File: src/rtl/pipeline24_batch_sequencer_pkg.sv
// Shared widths, FSM state encoding and result record for the 24-pack batch sequencer.
package pipeline24_batch_sequencer_pkg;

  // Pipeline-wide widths (bot-store address space and coefficient counter width).
  localparam int ADDR_WIDTH            = 8;
  localparam int PCOEFF_COUNT_BITWIDTH = 8;

  // Job and result field widths.
  localparam int CNT_W  = 16;
  localparam int TAG_W  = 8;
  localparam int TOP_W  = 128;
  localparam int BOT_W  = 128;
  localparam int SUM_W  = PCOEFF_COUNT_BITWIDTH + 37;
  localparam int PCNT_W = PCOEFF_COUNT_BITWIDTH + 2;

  typedef enum logic [2:0] {
    BATCH_SEQ_STATE_IDLE     = 3'd0,
    BATCH_SEQ_STATE_STREAM   = 3'd1,
    BATCH_SEQ_STATE_DRAIN    = 3'd2,
    BATCH_SEQ_STATE_DONE     = 3'd3,
    BATCH_SEQ_STATE_WAIT_RES = 3'd4,
    BATCH_SEQ_STATE_GRAB     = 3'd5,
    BATCH_SEQ_STATE_OUTPUT   = 3'd6
  } batch_seq_state_e;

  typedef struct packed {
    logic [TAG_W-1:0]  tag;
    logic [SUM_W-1:0]  sum;
    logic [PCNT_W-1:0] count;
  } batch_result_t;

endpackage

File: src/rtl/pipeline24_batch_sequencer_if.sv
// Bundles the job, bot-store, pipeline and result buses of the batch sequencer.
// master = the sequencer itself, slave = its surroundings (host, bot store, pipeline).
interface pipeline24_batch_sequencer_if;
  import pipeline24_batch_sequencer_pkg::*;

  // Host job queue
  logic                  job_valid;
  logic                  job_ready;
  logic [TOP_W-1:0]      job_top;
  logic [ADDR_WIDTH-1:0] job_bot_base;
  logic [CNT_W-1:0]      job_bot_count;
  logic [TAG_W-1:0]      job_tag;
  // Bot store
  logic                  bot_rd_en;
  logic [ADDR_WIDTH-1:0] bot_rd_addr;
  logic [BOT_W-1:0]      bot_rd_data;
  // 24-pack pipeline
  logic [TOP_W-1:0]      pipe_top;
  logic [BOT_W-1:0]      pipe_bot;
  logic                  pipe_bot_valid;
  logic                  pipe_batch_done;
  logic                  pipe_slow_down;
  logic                  pipe_grab_results;
  logic                  pipe_results_avail;
  logic [SUM_W-1:0]      pipe_pcoeff_sum;
  logic [PCNT_W-1:0]     pipe_pcoeff_count;
  // Result return
  logic                  res_valid;
  logic                  res_ready;
  logic [TAG_W-1:0]      res_tag;
  logic [SUM_W-1:0]      res_sum;
  logic [PCNT_W-1:0]     res_count;
  logic                  busy;

  modport master (
    input  job_valid, job_top, job_bot_base, job_bot_count, job_tag,
    input  bot_rd_data, pipe_slow_down, pipe_results_avail,
    input  pipe_pcoeff_sum, pipe_pcoeff_count, res_ready,
    output job_ready, bot_rd_en, bot_rd_addr,
    output pipe_top, pipe_bot, pipe_bot_valid, pipe_batch_done, pipe_grab_results,
    output res_valid, res_tag, res_sum, res_count, busy
  );

  modport slave (
    output job_valid, job_top, job_bot_base, job_bot_count, job_tag,
    output bot_rd_data, pipe_slow_down, pipe_results_avail,
    output pipe_pcoeff_sum, pipe_pcoeff_count, res_ready,
    input  job_ready, bot_rd_en, bot_rd_addr,
    input  pipe_top, pipe_bot, pipe_bot_valid, pipe_batch_done, pipe_grab_results,
    input  res_valid, res_tag, res_sum, res_count, busy
  );

endinterface

File: src/rtl/pipeline24_batch_sequencer_result_capture.sv
// Result capture: delays the grab pulse by RESULT_LAT cycles, samples the pipeline's
// sum/count at that point and holds them with a valid/ready handshake.
module pipeline24_batch_sequencer_result_capture
  import pipeline24_batch_sequencer_pkg::*;
#(
  parameter int RESULT_LAT = 3
) (
  input  logic              clk_i,
  input  logic              rst_ni,
  input  logic              grab_i,
  input  logic [SUM_W-1:0]  sum_i,
  input  logic [PCNT_W-1:0] count_i,
  input  logic [TAG_W-1:0]  tag_i,
  input  logic              res_ready_i,
  output logic              load_o,
  output logic              pending_o,
  output logic              res_valid_o,
  output batch_result_t     res_o
);

  logic [RESULT_LAT-1:0] grab_dly_q;
  logic                  res_valid_q;
  batch_result_t         res_q;

  if (RESULT_LAT == 1) begin : g_dly_one
    // Single-stage grab delay.
    always_ff @(posedge clk_i or negedge rst_ni) begin
      if (!rst_ni) grab_dly_q <= '0;
      else         grab_dly_q <= grab_i;
    end
  end else begin : g_dly_many
    // Grab pulse travels down the shift line; the last stage marks valid pipeline outputs.
    always_ff @(posedge clk_i or negedge rst_ni) begin
      if (!rst_ni) grab_dly_q <= '0;
      else         grab_dly_q <= {grab_dly_q[RESULT_LAT-2:0], grab_i};
    end
  end

  assign load_o    = grab_dly_q[RESULT_LAT-1];
  // While a grab is travelling the sequencer must not issue another one.
  assign pending_o = |grab_dly_q;

  // Hold register: load once, stay frozen until the consumer takes it.
  always_ff @(posedge clk_i or negedge rst_ni) begin
    if (!rst_ni) begin
      res_valid_q <= 1'b0;
      res_q       <= '0;
    end else if (load_o) begin
      res_valid_q <= 1'b1;
      res_q       <= '{tag: tag_i, sum: sum_i, count: count_i};
    end else if (res_valid_q && res_ready_i) begin
      res_valid_q <= 1'b0;
    end
  end

  assign res_valid_o = res_valid_q;
  assign res_o       = res_q;

endmodule

File: src/rtl/pipeline24_batch_sequencer.sv
// Batch sequencer: runs one job at a time through the 24-pack pipeline -- streams the
// job's bots from the bot store with top held stable, signals batch end, then grabs and
// returns {tag, sum, count}.
module pipeline24_batch_sequencer
  import pipeline24_batch_sequencer_pkg::*;
#(
  parameter int RD_LAT     = 2,
  parameter int RESULT_LAT = 3
) (
  input logic                          clk_i,
  input logic                          rst_ni,
  pipeline24_batch_sequencer_if.master bus
);

  localparam int INFL_W = $clog2(RD_LAT + 1);

  batch_seq_state_e      state_q, state_d;
  logic [TOP_W-1:0]      top_q;
  logic [ADDR_WIDTH-1:0] addr_q;
  logic [CNT_W-1:0]      remain_q;
  logic [TAG_W-1:0]      tag_q;
  logic [INFL_W-1:0]     inflight_q;
  logic [RD_LAT-1:0]     rd_vld_q;

  logic          accept, issue, ret, grab;
  logic          cap_load, cap_pending, cap_valid;
  batch_result_t cap_res;

  assign accept = (state_q == BATCH_SEQ_STATE_IDLE) && bus.job_valid;
  // Slow-down only throttles new reads; reads already in flight still return.
  assign issue  = (state_q == BATCH_SEQ_STATE_STREAM) && !bus.pipe_slow_down;
  assign ret    = rd_vld_q[RD_LAT-1];
  assign grab   = (state_q == BATCH_SEQ_STATE_GRAB) && !cap_pending;

  // State register.
  always_ff @(posedge clk_i or negedge rst_ni) begin
    if (!rst_ni) state_q <= BATCH_SEQ_STATE_IDLE;
    else         state_q <= state_d;
  end

  // Next-state logic for the batch lifecycle.
  always_comb begin
    state_d = state_q;
    case (state_q)
      BATCH_SEQ_STATE_IDLE:
        if (bus.job_valid)
          state_d = (bus.job_bot_count != '0) ? BATCH_SEQ_STATE_STREAM : BATCH_SEQ_STATE_DRAIN;
      BATCH_SEQ_STATE_STREAM:
        if (issue && (remain_q == CNT_W'(1))) state_d = BATCH_SEQ_STATE_DRAIN;
      BATCH_SEQ_STATE_DRAIN:
        if (inflight_q == '0) state_d = BATCH_SEQ_STATE_DONE;
      BATCH_SEQ_STATE_DONE:
        state_d = BATCH_SEQ_STATE_WAIT_RES;
      BATCH_SEQ_STATE_WAIT_RES:
        if (bus.pipe_results_avail) state_d = BATCH_SEQ_STATE_GRAB;
      BATCH_SEQ_STATE_GRAB:
        if (cap_load) state_d = BATCH_SEQ_STATE_OUTPUT;
      BATCH_SEQ_STATE_OUTPUT:
        if (cap_valid && bus.res_ready) state_d = BATCH_SEQ_STATE_IDLE;
      default:
        state_d = BATCH_SEQ_STATE_IDLE;
    endcase
  end

  // Job latch and read address / remaining-count walk; address wraps naturally.
  always_ff @(posedge clk_i or negedge rst_ni) begin
    if (!rst_ni) begin
      top_q    <= '0;
      addr_q   <= '0;
      remain_q <= '0;
      tag_q    <= '0;
    end else if (accept) begin
      top_q    <= bus.job_top;
      addr_q   <= bus.job_bot_base;
      remain_q <= bus.job_bot_count;
      tag_q    <= bus.job_tag;
    end else if (issue) begin
      addr_q   <= addr_q + ADDR_WIDTH'(1);
      remain_q <= remain_q - CNT_W'(1);
    end
  end

  if (RD_LAT == 1) begin : g_rdv_one
    // Read strobe aligned to the single-cycle bot-store latency.
    always_ff @(posedge clk_i or negedge rst_ni) begin
      if (!rst_ni) rd_vld_q <= '0;
      else         rd_vld_q <= issue;
    end
  end else begin : g_rdv_many
    // Read strobe delayed to line up with returning bot-store data.
    always_ff @(posedge clk_i or negedge rst_ni) begin
      if (!rst_ni) rd_vld_q <= '0;
      else         rd_vld_q <= {rd_vld_q[RD_LAT-2:0], issue};
    end
  end

  // Reads issued but not yet returned; DRAIN waits for this to empty.
  always_ff @(posedge clk_i or negedge rst_ni) begin
    if (!rst_ni)            inflight_q <= '0;
    else if (issue && !ret) inflight_q <= inflight_q + INFL_W'(1);
    else if (!issue && ret) inflight_q <= inflight_q - INFL_W'(1);
  end

  pipeline24_batch_sequencer_result_capture #(
    .RESULT_LAT (RESULT_LAT)
  ) u_capture (
    .clk_i       (clk_i),
    .rst_ni      (rst_ni),
    .grab_i      (grab),
    .sum_i       (bus.pipe_pcoeff_sum),
    .count_i     (bus.pipe_pcoeff_count),
    .tag_i       (tag_q),
    .res_ready_i (bus.res_ready),
    .load_o      (cap_load),
    .pending_o   (cap_pending),
    .res_valid_o (cap_valid),
    .res_o       (cap_res)
  );

  assign bus.job_ready         = (state_q == BATCH_SEQ_STATE_IDLE);
  assign bus.busy              = (state_q != BATCH_SEQ_STATE_IDLE);
  assign bus.bot_rd_en         = issue;
  assign bus.bot_rd_addr       = addr_q;
  assign bus.pipe_top          = top_q;
  assign bus.pipe_bot_valid    = ret;
  assign bus.pipe_bot          = ret ? bus.bot_rd_data : '0;
  assign bus.pipe_batch_done   = (state_q == BATCH_SEQ_STATE_DONE);
  assign bus.pipe_grab_results = grab;
  assign bus.res_valid         = cap_valid;
  assign bus.res_tag           = cap_res.tag;
  assign bus.res_sum           = cap_res.sum;
  assign bus.res_count         = cap_res.count;

endmodule

File: src/flat_wrapper.sv
// flat-port wrapper written by rule: the top's interface ports become plain ports
module pipeline24_batch_sequencer_flat import pipeline24_batch_sequencer_pkg::*;
#(
  parameter int RD_LAT     = 2,
  parameter int RESULT_LAT = 3
)
  (clk_i, rst_ni, bus_job_valid, bus_job_top, bus_job_bot_base, bus_job_bot_count, bus_job_tag, bus_bot_rd_data, bus_pipe_slow_down, bus_pipe_results_avail, bus_pipe_pcoeff_sum, bus_pipe_pcoeff_count, bus_res_ready, bus_job_ready, bus_bot_rd_en, bus_bot_rd_addr, bus_pipe_top, bus_pipe_bot, bus_pipe_bot_valid, bus_pipe_batch_done, bus_pipe_grab_results, bus_res_valid, bus_res_tag, bus_res_sum, bus_res_count, bus_busy);
  pipeline24_batch_sequencer_if bus_i ();
  input logic clk_i;
  input logic rst_ni;
  input wire logic [$bits(bus_i.job_valid)-1:0] bus_job_valid;
  input wire logic [$bits(bus_i.job_top)-1:0] bus_job_top;
  input wire logic [$bits(bus_i.job_bot_base)-1:0] bus_job_bot_base;
  input wire logic [$bits(bus_i.job_bot_count)-1:0] bus_job_bot_count;
  input wire logic [$bits(bus_i.job_tag)-1:0] bus_job_tag;
  input wire logic [$bits(bus_i.bot_rd_data)-1:0] bus_bot_rd_data;
  input wire logic [$bits(bus_i.pipe_slow_down)-1:0] bus_pipe_slow_down;
  input wire logic [$bits(bus_i.pipe_results_avail)-1:0] bus_pipe_results_avail;
  input wire logic [$bits(bus_i.pipe_pcoeff_sum)-1:0] bus_pipe_pcoeff_sum;
  input wire logic [$bits(bus_i.pipe_pcoeff_count)-1:0] bus_pipe_pcoeff_count;
  input wire logic [$bits(bus_i.res_ready)-1:0] bus_res_ready;
  output wire logic [$bits(bus_i.job_ready)-1:0] bus_job_ready;
  output wire logic [$bits(bus_i.bot_rd_en)-1:0] bus_bot_rd_en;
  output wire logic [$bits(bus_i.bot_rd_addr)-1:0] bus_bot_rd_addr;
  output wire logic [$bits(bus_i.pipe_top)-1:0] bus_pipe_top;
  output wire logic [$bits(bus_i.pipe_bot)-1:0] bus_pipe_bot;
  output wire logic [$bits(bus_i.pipe_bot_valid)-1:0] bus_pipe_bot_valid;
  output wire logic [$bits(bus_i.pipe_batch_done)-1:0] bus_pipe_batch_done;
  output wire logic [$bits(bus_i.pipe_grab_results)-1:0] bus_pipe_grab_results;
  output wire logic [$bits(bus_i.res_valid)-1:0] bus_res_valid;
  output wire logic [$bits(bus_i.res_tag)-1:0] bus_res_tag;
  output wire logic [$bits(bus_i.res_sum)-1:0] bus_res_sum;
  output wire logic [$bits(bus_i.res_count)-1:0] bus_res_count;
  output wire logic [$bits(bus_i.busy)-1:0] bus_busy;
  assign bus_i.job_valid = bus_job_valid;
  assign bus_i.job_top = bus_job_top;
  assign bus_i.job_bot_base = bus_job_bot_base;
  assign bus_i.job_bot_count = bus_job_bot_count;
  assign bus_i.job_tag = bus_job_tag;
  assign bus_i.bot_rd_data = bus_bot_rd_data;
  assign bus_i.pipe_slow_down = bus_pipe_slow_down;
  assign bus_i.pipe_results_avail = bus_pipe_results_avail;
  assign bus_i.pipe_pcoeff_sum = bus_pipe_pcoeff_sum;
  assign bus_i.pipe_pcoeff_count = bus_pipe_pcoeff_count;
  assign bus_i.res_ready = bus_res_ready;
  assign bus_job_ready = bus_i.job_ready;
  assign bus_bot_rd_en = bus_i.bot_rd_en;
  assign bus_bot_rd_addr = bus_i.bot_rd_addr;
  assign bus_pipe_top = bus_i.pipe_top;
  assign bus_pipe_bot = bus_i.pipe_bot;
  assign bus_pipe_bot_valid = bus_i.pipe_bot_valid;
  assign bus_pipe_batch_done = bus_i.pipe_batch_done;
  assign bus_pipe_grab_results = bus_i.pipe_grab_results;
  assign bus_res_valid = bus_i.res_valid;
  assign bus_res_tag = bus_i.res_tag;
  assign bus_res_sum = bus_i.res_sum;
  assign bus_res_count = bus_i.res_count;
  assign bus_busy = bus_i.busy;
  pipeline24_batch_sequencer #(.RD_LAT(RD_LAT), .RESULT_LAT(RESULT_LAT)) u_core (.clk_i(clk_i), .rst_ni(rst_ni), .bus(bus_i));
endmodule
File: config.mk
export PLATFORM = asap7
export DESIGN_NAME = pipeline24_batch_sequencer_flat
export DESIGN_NICKNAME = d
export VERILOG_FILES = /design/src/rtl/pipeline24_batch_sequencer_pkg.sv /design/src/rtl/pipeline24_batch_sequencer_if.sv /design/src/rtl/pipeline24_batch_sequencer_result_capture.sv /design/src/rtl/pipeline24_batch_sequencer.sv /design/src/flat_wrapper.sv
export SDC_FILE = /design/constraint.sdc
export NUM_CORES = 1
export LEC_CHECK = 0
export BUFFER_PORTS_ARGS = -buffer_cell BUFx2_ASAP7_75t_R
export CAP_MARGIN = 0
export CORE_AREA = 1 1 22.6 22.8
export CORNER = BC
export DETAILED_ROUTE_END_ITERATION = 7
export DIE_AREA = 0 0 23.6 23.8
export PLACE_DENSITY = 0.68
export SLEW_MARGIN = 20
export SYNTH_ARGS = -nofsm -noshare
export SYNTH_HDL_FRONTEND = slang
export SYNTH_SLANG_ARGS = --single-unit
File: constraint.sdc
# times in ps, capacitances in fF
create_clock -name clk_i -period 187 [get_ports clk_i]
set_input_delay 46.75 -clock clk_i [delete_from_list [all_inputs] [get_ports clk_i]]
set_output_delay 46.75 -clock clk_i [all_outputs]
set_load 3 [all_outputs]
==> Word-level counts from Yosys, hierarchy flattened <==
Index checks and enable logic that the tools add are counted.
{ "op_classes": {"addsub": 4, "mux": 17, "eq_ne": 13, "reduce_logical": 20} }
{ "ops": {"columns": ["cell", "count"], "rows": [
  ["$mux W128", 1],
  ["$mux W16", 2],
  ["$pmux W3 S7", 1],
  ["$mux W3", 6],
  ["$eq A16 B1 Y1 const B", 1],
  ["$mux W8", 2],
  ["$reduce_bool A16 Y1", 1],
  ["$sub A16 B1 Y16 const B", 1],
  ["$ne A2 B2 Y1 const B", 5],
  ["$eq A3 B3 Y1 const B", 3],
  ["$add A8 B1 Y8 const B", 1],
  ["$logic_and A1 B1 Y1", 7],
  ["$eq A3 B2 Y1 const B", 2],
  ["$mux W2", 3],
  ["$reduce_and A6 Y1", 1],
  ["$reduce_bool A2 Y1", 3],
  ["$logic_not A1 Y1", 4],
  ["$eq A3 B1 Y1 const B", 1],
  ["$logic_not A3 Y1", 1],
  ["$reduce_bool A3 Y1", 1],
  ["$reduce_or A3 Y1", 1],
  ["$add A2 B1 Y2 const B", 1],
  ["$logic_not A2 Y1", 1],
  ["$mux W1", 2],
  ["2 further kinds", 2]
]} }
{ "word_totals": {"input_bits": 349, "out_inout_bits": 334, "wordCells": 66, "regBits": 234} }

==> Longest topological paths before layout <==
Gate-level depths: netlist (run 1).
{ "depth": {"ltp_word": 6, "mapped_depth": 8, "depth_no_buf": 6} }

==> By module <==
Synthesis (run 1) repeated with hierarchy kept, for this count alone.
{ "unflattened": {"hier_cells": 1206, "hier_area_um2": 169.172} }
{ "modules_own_cells": {"columns": ["mod", "cells_per_inst", "instances", "seq_area_each_um2", "area_each_um2"], "rows": [
  ["pipeline24_batch_sequencer", 929, 1, 63.306, 127.385],
  ["pipeline24_batch_sequencer_result_capture", 277, 1, 25.398, 41.786]
]} }

==> Worst setup path after synthesis (run 1) <==
Ideal clock, no wire load.
{ "synth_timing": {"path_kind": "register to output", "from": "reg u_core.state_q[1]", "to": "out bus_busy", "path_stages_with_launch": 6, "n_path_buf": 3, "required_ps": 140.2, "slack_ps": -13.0, "arrival_time_ps": 153.3, "path_cell_list": "DFFASRHQNx1 -> AND3x1 -> BUFx3 -> BUFx4f -> BUFx6f -> INVx1"} }
{ "synth_via": {"elab_chain_len": 1} }
{ "synth_lines": {"columns": ["element", "line", "text"], "rows": [
  ["from (decl)", "pipeline24_batch_sequencer.sv:17", "batch_seq_state_e state_q, state_d;"],
  ["from (signal assigned)", "pipeline24_batch_sequencer.sv:38", "else state_q <= state_d;"],
  ["$reduce_bool A3 Y1", "pipeline24_batch_sequencer.sv:121", "assign bus.busy = (state_q != BATCH_SEQ_STATE_IDLE);"],
  ["to (decl)", "flat_wrapper.sv:34", "output wire logic [$bits(bus_i.busy)-1:0] bus_busy;"]
]} }
No other way between the ends.

==> Worst setup path in the final report (run 1) <==
{ "layout_timing": {"from": "reg u_core.rd_vld_q[1]", "to": "out bus_pipe_bot[18]"} }
{ "layout_via": {"elab_chain_len": 1} }
{ "layout_lines": {"columns": ["element", "line", "text"], "rows": [
  ["from (decl)", "pipeline24_batch_sequencer.sv:23", "logic [RD_LAT-1:0] rd_vld_q;"],
  ["from (signal assigned)", "pipeline24_batch_sequencer.sv:93", "else rd_vld_q <= {rd_vld_q[RD_LAT-2:0], issue};"],
  ["$mux W128", "pipeline24_batch_sequencer.sv:126", "assign bus.pipe_bot = ret ? bus.bot_rd_data : '0;"],
  ["to (decl)", "flat_wrapper.sv:26", "output wire logic [$bits(bus_i.pipe_bot)-1:0] bus_pipe_bot;"]
]} }
No other way between the ends.

==> impl_metrics.json, run 1 <==
{
  "slew_viol_final": 0,
  "hold_viol": 0,
  "diodes": 0,
  "numCtsBuffers": 14,
  "final_util": 0.611,
  "cts_tree": "built",
  "dp_hpwl_um": 4480,
  "die_area_um2": 562,
  "slowest_delay_ps": 46,
  "yosys_warnings": 1,
  "swShare": 0.367,
  "nets": 2684,
  "drt_iter0_drc": 372,
  "cts_root_buffer": "BUFx8",
  "fin_skew_ps": 7.64,
  "synth.area.top_cells": "DFFASRHQNx1 54%, AO21x1 11%, AND2x2 10%, AND3x1 7.7%, INVx1 5.8%",
  "cts.clk_slew.worst_paths_ps": 18,
  "hold_class": "input port to flop",
  "drt_drc_violations_left": 0,
  "final_layout_size_suffix_gt1_frac": 0.526,
  "yosysUniqueCellTypes": 35,
  "cts.sink_count": 234,
  "cp-start-kind": "flop",
  "setup_viol": 301,
  "p_seq_frac": 0.268,
  "cts_htree_levels": 1,
  "avgSynthCellArea_um2": 0.138,
  "crit_required_ps": 140,
  "power.switching_mw": 4.69,
  "placementRows": 80,
  "die_y_um": 23.8,
  "clock_tree.buffer_depth": 3,
  "worst_slack_ps": -70.1,
  "numPortBuffers": 682,
  "max_clock_freq_ghz": 3.89,
  "wl_m3_um": 3260,
  "ys_ff_latch": 234,
  "vias": 16691,
  "status": "finished, violations left",
  "area_growth_pct": 71.5,
  "synth_top_cell_by_area": "DFFASRHQNx1",
  "rsz0062_at_grt": "true",
  "path_cells": "INVx2 -> BUFx12f -> BUFx12f -> BUFx6f -> AND2x2 -> BUFx6f",
  "worst_pin_slew_ps": 81.1,
  "syn_inst": 1199,
  "gp_congestion": 0.635,
  "clockPowerShare": 0.112,
  "period_share": 1.38,
  "r2r_slack_ps": -43,
  "p_comb_frac": 0.620,
  "clk_latency_ps": 65,
  "mostFrequentLayoutCells": "610 x BUFx2, 234 x DFFASRHQNx1, 234 x TIEHIx1",
  "max_slew_margin": 0.746,
  "coreArea_um2": 465,
  "grt-ovfl-total": 0,
  "start_util": 0.356,
  "ys_seq_area_frac": 0.535,
  "period_minus_slack_ps": 257,
  "layout_commonest_cell": "BUFx2",
  "m4_length_um": 935,
  "synth_top_area_share": 0.535,
  "path_class": "flop to output port",
  "grt_usage": 0.129,
  "worst_path_max_delay_cell": "DFFASRHQNx1",
  "die_x_um": 23.6,
  "ios": 683,
  "power.leakage_nw": 182,
  "vias_per_cell": 6.67,
  "syn-cell-area_um2": 166,
  "routed_wl_um": 6640,
  "crit_fanout": 6,
  "grt_pass1_wl_um": 9110,
  "violations": "negative setup slack",
  "dr.pass1.iters": 5,
  "power.density_nw_per_um2": 45000,
  "ant_nets": 0,
  "grt_pass1_vias": 15047,
  "cp.arrival_ps": 210,
  "drt-m2-wl_um": 1930,
  "ir_drop_v": 0.0210,
  "hold_ws_ps": 1.02,
  "grt_max_degree": 54,
  "cp-end-kind": "output port",
  "wire_per_inst_um": 2.65,
  "drv_cap": 0,
  "intPower_mw": 8.09
}
## layout make-up
type / count / area [um^2]
tie cells: 234 / 10.2
well taps: 160 / 4.67
multi-input cells: 662 / 68.4
fillers: 2099 / 181
inverters: 222 / 9.97
repair buffers: 967 / 97.0
clock buffers: 20 / 5.00
clock inverters: 3 / 0.292
flip-flops and latches: 234 / 88.7
## critical path: cells and delay by family (launching register included)
family	cells	cell delay, ps
flip-flops	1	46
AND/OR/NAND/NOR	1	17
buffers and inverters	5	74
## cell families after synthesis
| group | Yosys count | synth area share |
|---|---|---|
| xor gates and xnor gates | 6 | 0.00580 |
| other | 1 | 0.000264 |
| and+or+nand+nor | 396 | 0.213 |
| DFF | 234 | 0.535 |
| AOI/OAI and AO/OA | 260 | 0.147 |
| buffers and inverters | 302 | 0.0981 |
## path summary, 6_finish.rpt
check	startpoint	to	cells past startpoint
max in group asynchronous	rst_ni	u_core.bus.pipe_top[59]	3
worst max-delay path	u_core.rd_vld_q[1]	bus_pipe_bot[18]	6
worst max register to register	u_core.state_q[2]	u_core.bus.pipe_top[45]	11
worst min-delay path	bus_job_bot_base[1]	u_core.bus.bot_rd_addr[1]	2
worst min register to register	u_core.rd_vld_q[0]	u_core.rd_vld_q[1]	1
min in group asynchronous	rst_ni	u_core.bus.pipe_top[78]	2
## metal layers
layer  GRT usage  up-vias  part of all wire
M1             -     5832                 -
M5        0.0513        0             0.077
M2         0.257     8818              0.29
M6             0        0                 0
M4        0.0536      455              0.14
M3         0.273     1586              0.49
M7             0        -                 0
## what timing repair did
item                                   in CTS  in global routing
setup buffers                              41                 36
pin swaps                                  83                159
gates resized for setup                   503                161
hold buffers                               76                 19
endpoints found under the hold margin      89                 19
cloned                                     34                 17
setup endpoints to repair                 282                335
## power groups by stage
stage / clock network [mW] / registers (mW) / logic (mW)
finish: 1.43 / 3.43 / 7.92
global route: 1.49 / 3.47 / 8.15
CTS: 1.44 / 3.43 / 7.16
detailed placement: 0 / 3.48 / 5.78
global placement: 0 / 3.47 / 5.75
floorplan: 0 / 3.46 / 3.98
## synth_stat cells (all sizes together)
| cell type | instances |
|---|---|
| AND3 | 145 |
| OA21 | 10 |
| OA22 | 1 |
| DFFASRHQN | 234 |
| OR4 | 4 |
| OR5 | 3 |
| AO32 | 10 |
| NOR2 | 13 |
| TIEHI | 1 |
| OA211 | 2 |
| AO31 | 1 |
| OR3 | 7 |
| NAND3 | 1 |
| OA31 | 1 |
| AND5 | 5 |
| INV | 222 |
| AO221 | 5 |
| NAND2 | 18 |
| AO21 | 217 |
| XNOR2 | 6 |
| OR2 | 4 |
| AO222 | 1 |
| OAI21 | 7 |
| BUF | 80 |
| AND4 | 5 |
| AND2 | 191 |
| AOI211 | 2 |
| AOI21 | 3 |
## metrics by stage
stage               instance area [um^2]  TNS, ps  total power, mW  setup WS (ps)  instances
floorplan                            176    -8.58             7.45          -4.39       1432
detailed placement                   232    -2044             9.25          -30.2       2262
finish                               284   -13931             12.8          -70.1       2502
global route                         284   -16366             13.1          -78.0       2502
global placement                     232    -1590             9.21          -24.6       2262
CTS                                  272   -10888             12.0          -69.1       2436
## sequential cells by signal, summed over array words and instances (netlist names)
register / cells
u_core.state_q: 3
u_core.inflight_q: 2
u_core.rd_vld_q: 2
u_core.u_capture.grab_dly_q: 3
u_core.bus.bot_rd_addr: 8
u_core.tag_q: 8
u_core.remain_q: 16
u_core.u_capture.res_valid_o: 1
u_core.u_capture.res_o: 63
u_core.bus.pipe_top: 128
(Power assumes the default switching activity.)
==> run 2, diff against run 1 <==
PLACE_DENSITY = 0.73   (was 0.68)
==> impl_metrics.json, run 2 (synthesis gave the netlist of run 1 again) <==
{
  "grt_util_m4": 0.0509,
  "crit-reg2reg-launch": "u_core.state_q[0]",
  "path_cells": "INVx2 -> BUFx12f -> BUFx12f -> BUFx16f -> AND2x2 -> BUFx6f",
  "routed_wl_um": 6010,
  "grt_use_m3": 0.254,
  "slew_viol_final": 0,
  "clock_tree.buffer_depth": 3,
  "slowest_delay_ps": 45,
  "clk_latency_ps": 63,
  "numCtsBuffers": 14,
  "cp-end-kind": "output port",
  "grt_util_m2": 0.230,
  "crit_path_start": "u_core.rd_vld_q[1]",
  "worst_slack_ps": -67.5,
  "totalPowerFinal_mw": 11.9,
  "wire_per_inst_um": 2.45,
  "worst_pin_slew_ps": 80.6,
  "period_share": 1.36,
  "violations": "negative setup slack",
  "power.leakage_nw": 154,
  "diodes": 0,
  "rsz0062_at_grt": "true",
  "status": "finished, violations left",
  "drt_iter0_drc": 310,
  "die_y_um": 23.8,
  "crit_required_ps": 140,
  "rr_worst_depth": 10,
  "cp.arrival_ps": 208,
  "min_to": "u_core.bus.pipe_top[102]",
  "busiest_layer": "M3",
  "grt_pass1_vias": 14837,
  "area_growth_pct": 59.6,
  "cp-start-kind": "flop",
  "cts.clk_slew.worst_paths_ps": 16,
  "cts_htree_levels": 1,
  "hold_viol": 0,
  "vias": 15974,
  "grt_pass1_wl_um": 8440,
  "hold_class": "input port to flop",
  "whs_path_depth": 3,
  "power.density_nw_per_um2": 45000,
  "final_layout_size_suffix_gt1_frac": 0.513,
  "worst_path_max_delay_cell": "DFFASRHQNx1",
  "numPortBuffers": 682,
  "ir_drop_v": 0.0261,
  "cts_root_buffer": "BUFx8",
  "rr_endpoint": "u_core.bus.pipe_top[39]",
  "ant_nets": 0,
  "period_minus_slack_ps": 254,
  "dr.pass1.iters": 4,
  "fin_skew_ps": 4.71,
  "cts.sink_count": 234,
  "max_clock_freq_ghz": 3.93,
  "cts_tree": "built",
  "start_util": 0.356,
  "gp_congestion": 0.648,
  "drv_cap": 0,
  "grt_max_degree": 48,
  "vias_per_cell": 6.50,
  "crit_fanout": 16,
  "die_area_um2": 562,
  "ios": 683,
  "cp_common_cell": "BUFx12f",
  "mostFrequentLayoutCells": "656 x BUFx2, 234 x DFFASRHQNx1, 234 x TIEHIx1",
  "placementRows": 80,
  "path_class": "flop to output port",
  "coreArea_um2": 465,
  "hp-start": "bus_job_top[102]",
  "placed_cells": 2277,
  "setup_viol": 301,
  "grt-ovfl-total": 0,
  "instances_no_fill": 2456,
  "layout_commonest_cell": "BUFx2",
  "r2r_slack_ps": -43,
  "nets": 2639,
  "grt_usage": 0.119,
  "dp_hpwl_um": 4530,
  "drt_drc_violations_left": 0,
  "die_x_um": 23.6,
  "fillers": 2212,
  "max_slew_margin": 0.748,
  "largest_reg_flops": 128
}
[run 2: changes by cell type in the layout (fill, tap and decap cells not counted), moves of 3 or more]
cell	delta
NOR2x2	-5
BUFx2	+46
BUFx6f	-64
AND2x4	-102
BUFx4	+3
AND2x2	+103
NOR2x1	+5
BUFx12f	-26
INVx1	+3
[run 2: layer usage]
metal	routed length [um]	part of all wire
M7	0	0
M6	0	0
M5	447	0.074
M4	857	0.14
M3	2970	0.49
M2	1730	0.29
[run 2: area by class of cell]
| cell class | count | area [um^2] | share of cell area |
|---|---|---|---|
| tie | 234 | 10.2 | 0.0387 |
| multi-input combinational | 664 | 62.3 | 0.236 |
| sequential | 234 | 88.7 | 0.335 |
| clock inverter | 2 | 0.160 | 0.000606 |
| clock buffer | 20 | 5.10 | 0.0193 |
| inverter | 222 | 9.91 | 0.0375 |
| tap | 160 | 4.67 | 0.0176 |
| timing repair buffer | 920 | 83.4 | 0.315 |
[run 2: worst max path at each step]
stage                         endpoint  slack, ps  cells past startpoint
floorplan           u_core.remain_q[4]         -4                      7
global placement      bus_pipe_bot[98]        -13                      5
detailed placement    bus_pipe_bot[99]        -20                      5
CTS                   bus_pipe_bot[62]        -67                      5
global route          bus_pipe_bot[85]        -75                      6
finish                bus_pipe_bot[36]        -67                      6
[run 2: repair_timing]
action / in CTS / in global routing
hold endpoints to repair: 82 / 2
pin swaps: 9 / 67
setup buffers: 27 / 30
gates cloned: 11 / 16
endpoints found under the setup margin: 153 / 314
hold buffers: 72 / 2
resized for setup: 167 / 131
[run 2: worst max-delay path, delay by kind of cell (launching register included)]
| kind | cells | cell delay, ps |
|---|---|---|
| buffers and inverters | 5 | 73 |
| DFF | 1 | 45 |
| and+or+nand+nor | 1 | 17 |
[run 2: per-stage QoR]
step | setup slack, ps | utilization | setup TNS [ps] | hold slack, ps | instance area, um^2
after floorplan | -4.39 | - | -8.58 | 29.8 | 176
after global placement | -13.1 | 0.501 | -929 | 31.0 | 233
after detailed placement | -19.8 | 0.501 | -1458 | 31.2 | 233
after CTS | -67.0 | 0.544 | -12380 | 0.0959 | 253
after global routing | -75.1 | 0.568 | -15172 | 0.169 | 265
final | -67.5 | 0.568 | -13285 | 2.03 | 265
[run 2: report_power, final]
part	switching, mW	internal, mW
combinational	3.40	3.67
clock	0.664	0.760
sequential	0.343	3.08
==> run 3, diff against run 2 <==
BUFFER_PORTS_ARGS = unset   (was -buffer_cell BUFx2_ASAP7_75t_R)
CORE_AREA = 1 1 22.5 22.7   (was 1 1 22.6 22.8)
DIE_AREA = 0 0 23.5 23.7   (was 0 0 23.6 23.8)
DONT_BUFFER_PORTS = 1   (was unset)
PLACE_DENSITY = unset   (was 0.73)
==> impl_metrics.json, run 3 (synthesis gave the netlist of run 1 again) <==
{
  "status": "finished, violations left",
  "violations": "negative setup slack",
  "cts_root_buffer": "BUFx8",
  "worst-path-buf-inv": 2,
  "setup_viol": 317,
  "wire_per_inst_um": 2.80,
  "ios": 683,
  "cp-end-kind": "output port",
  "coreArea_um2": 463,
  "placementRows": 80,
  "crit_required_ps": 140,
  "drt_iter0_drc": 357,
  "max_clock_freq_ghz": 4.21,
  "wl_m3_um": 2630,
  "cp-start-kind": "flop",
  "path_class": "flop to output port",
  "die_y_um": 23.7,
  "nets": 2150,
  "drv_cap": 0,
  "totalPowerFinal_mw": 10.7,
  "drt_drc_violations_left": 0,
  "cts.clk_slew.worst_paths_ps": 21,
  "clock_tree.buffer_depth": 3,
  "hold_viol": 0,
  "drt-m2-wl_um": 1560,
  "die_x_um": 23.5,
  "placed_cells": 1575,
  "numCtsBuffers": 14,
  "start_util": 0.358,
  "cp.arrival_ps": 191,
  "grt_pass1_vias": 12535,
  "max_slew_margin": 0.503,
  "mostFrequentLayoutCells": "310 x BUFx2, 234 x DFFASRHQNx1, 234 x TIEHIx1",
  "grt_max_degree": 184,
  "post-place-ws_ps": -34.8,
  "period_minus_slack_ps": 238,
  "grt_pass1_wl_um": 7650,
  "diodes": 0,
  "hold_ws_ps": 0.425,
  "vias_per_cell": 7.06,
  "grt-ovfl-total": 0,
  "worst_slack_ps": -50.7,
  "cts.sink_count": 234,
  "final_util": 0.489,
  "numPortBuffers": 0,
  "largest_reg_flops": 128,
  "fin_skew_ps": 5.92,
  "clk_latency_ps": 65,
  "dr.pass1.iters": 4,
  "final_layout_size_suffix_gt1_frac": 0.381,
  "gp_congestion": 0.593,
  "routed_wl_um": 5500,
  "path_cells": "INVx3 -> BUFx12f -> AND2x2",
  "power.leakage_nw": 124,
  "die_area_um2": 557,
  "place_area_um2": 181,
  "grt_usage": 0.108,
  "worst_path_max_delay_cell": "DFFASRHQNx1",
  "dp_hpwl_um": 3870,
  "instances_no_fill": 1967,
  "vias": 13894,
  "crit_fanout": 31,
  "slowest_delay_ps": 48,
  "rsz0062_at_grt": "true",
  "hold_class": "input port to flop",
  "m4_length_um": 798,
  "cts_htree_levels": 1,
  "cts_tree": "built",
  "finish.instance_area_um2": 226,
  "area_growth_pct": 36.5,
  "slew_viol_final": 0,
  "ir_drop_v": 0.0213,
  "period_share": 1.27,
  "critPathTopFamily": "flip-flops",
  "layout_commonest_cell": "BUFx2",
  "power.density_nw_per_um2": 47200,
  "worst_pin_slew_ps": 159,
  "ant_nets": 0,
  "fin_tns_setup_ps": -10989
}
## run 3: cell count changes in the layout (fill, tap and decap cells not counted), moves of 55 or more
cell	change
AND2x2	-75
BUFx6f	-84
AND2x4	+74
BUFx2	-346
BUFx3	-55
## run 3: where the power goes
group	internal, mW	switching, mW
Sequential	3.08	0.355
Combinational	2.71	3.11
Clock	0.752	0.671
Total	6.54	4.13
## run 3: per-layer routing
layer,GRT usage,share of wire
M7,0,0
M6,0.000880,0.00091
M5,0.0532,0.092
M4,0.0540,0.15
M3,0.224,0.48
M2,0.202,0.28
## run 3: layout make-up
cell class                 instances  area [um^2]
inverter                         222         9.93
timing repair buffer             433         40.8
tap                              160         4.67
clock inverter                     4        0.321
fill                            2079          237
multi-input combinational        662         66.6
sequential                       234         88.7
clock buffer                      18         4.96
tie                              234         10.2
## run 3: what timing repair did
item                                    CTS  global route
endpoints found under the setup margin  249           338
hold buffers                            291            19
pin swaps                                11            36
endpoints found under the hold margin   399            53
gates cloned                              6            17
setup buffers                            18            15
## run 3: final timing paths
kind / startpoint / endpoint / slack [ps] / cells after the start
max in group asynchronous: rst_ni / u_core.tag_q[5] / 124 / 3
min in group asynchronous: rst_ni / u_core.tag_q[7] / 4 / 2
max reg2reg: u_core.state_q[1] / u_core.remain_q[14] / -43 / 9
min reg2reg: u_core.rd_vld_q[0] / u_core.rd_vld_q[1] / 31 / 1
min: bus_job_top[56] / u_core.bus.pipe_top[56] / 0.4 / 3
max: u_core.rd_vld_q[1] / bus_pipe_bot[6] / -51 / 3
## run 3: worst reg2reg max path: stages, from the launching register on
cell and delay, ps:
DFFASRHQNx1 55, BUFx3 21, AND3x4 19, BUFx6f 15, BUFx12f 13, NAND2x2 14, BUFx6f 23, NAND2x2 21
NAND2x1 15, AO222x2 18
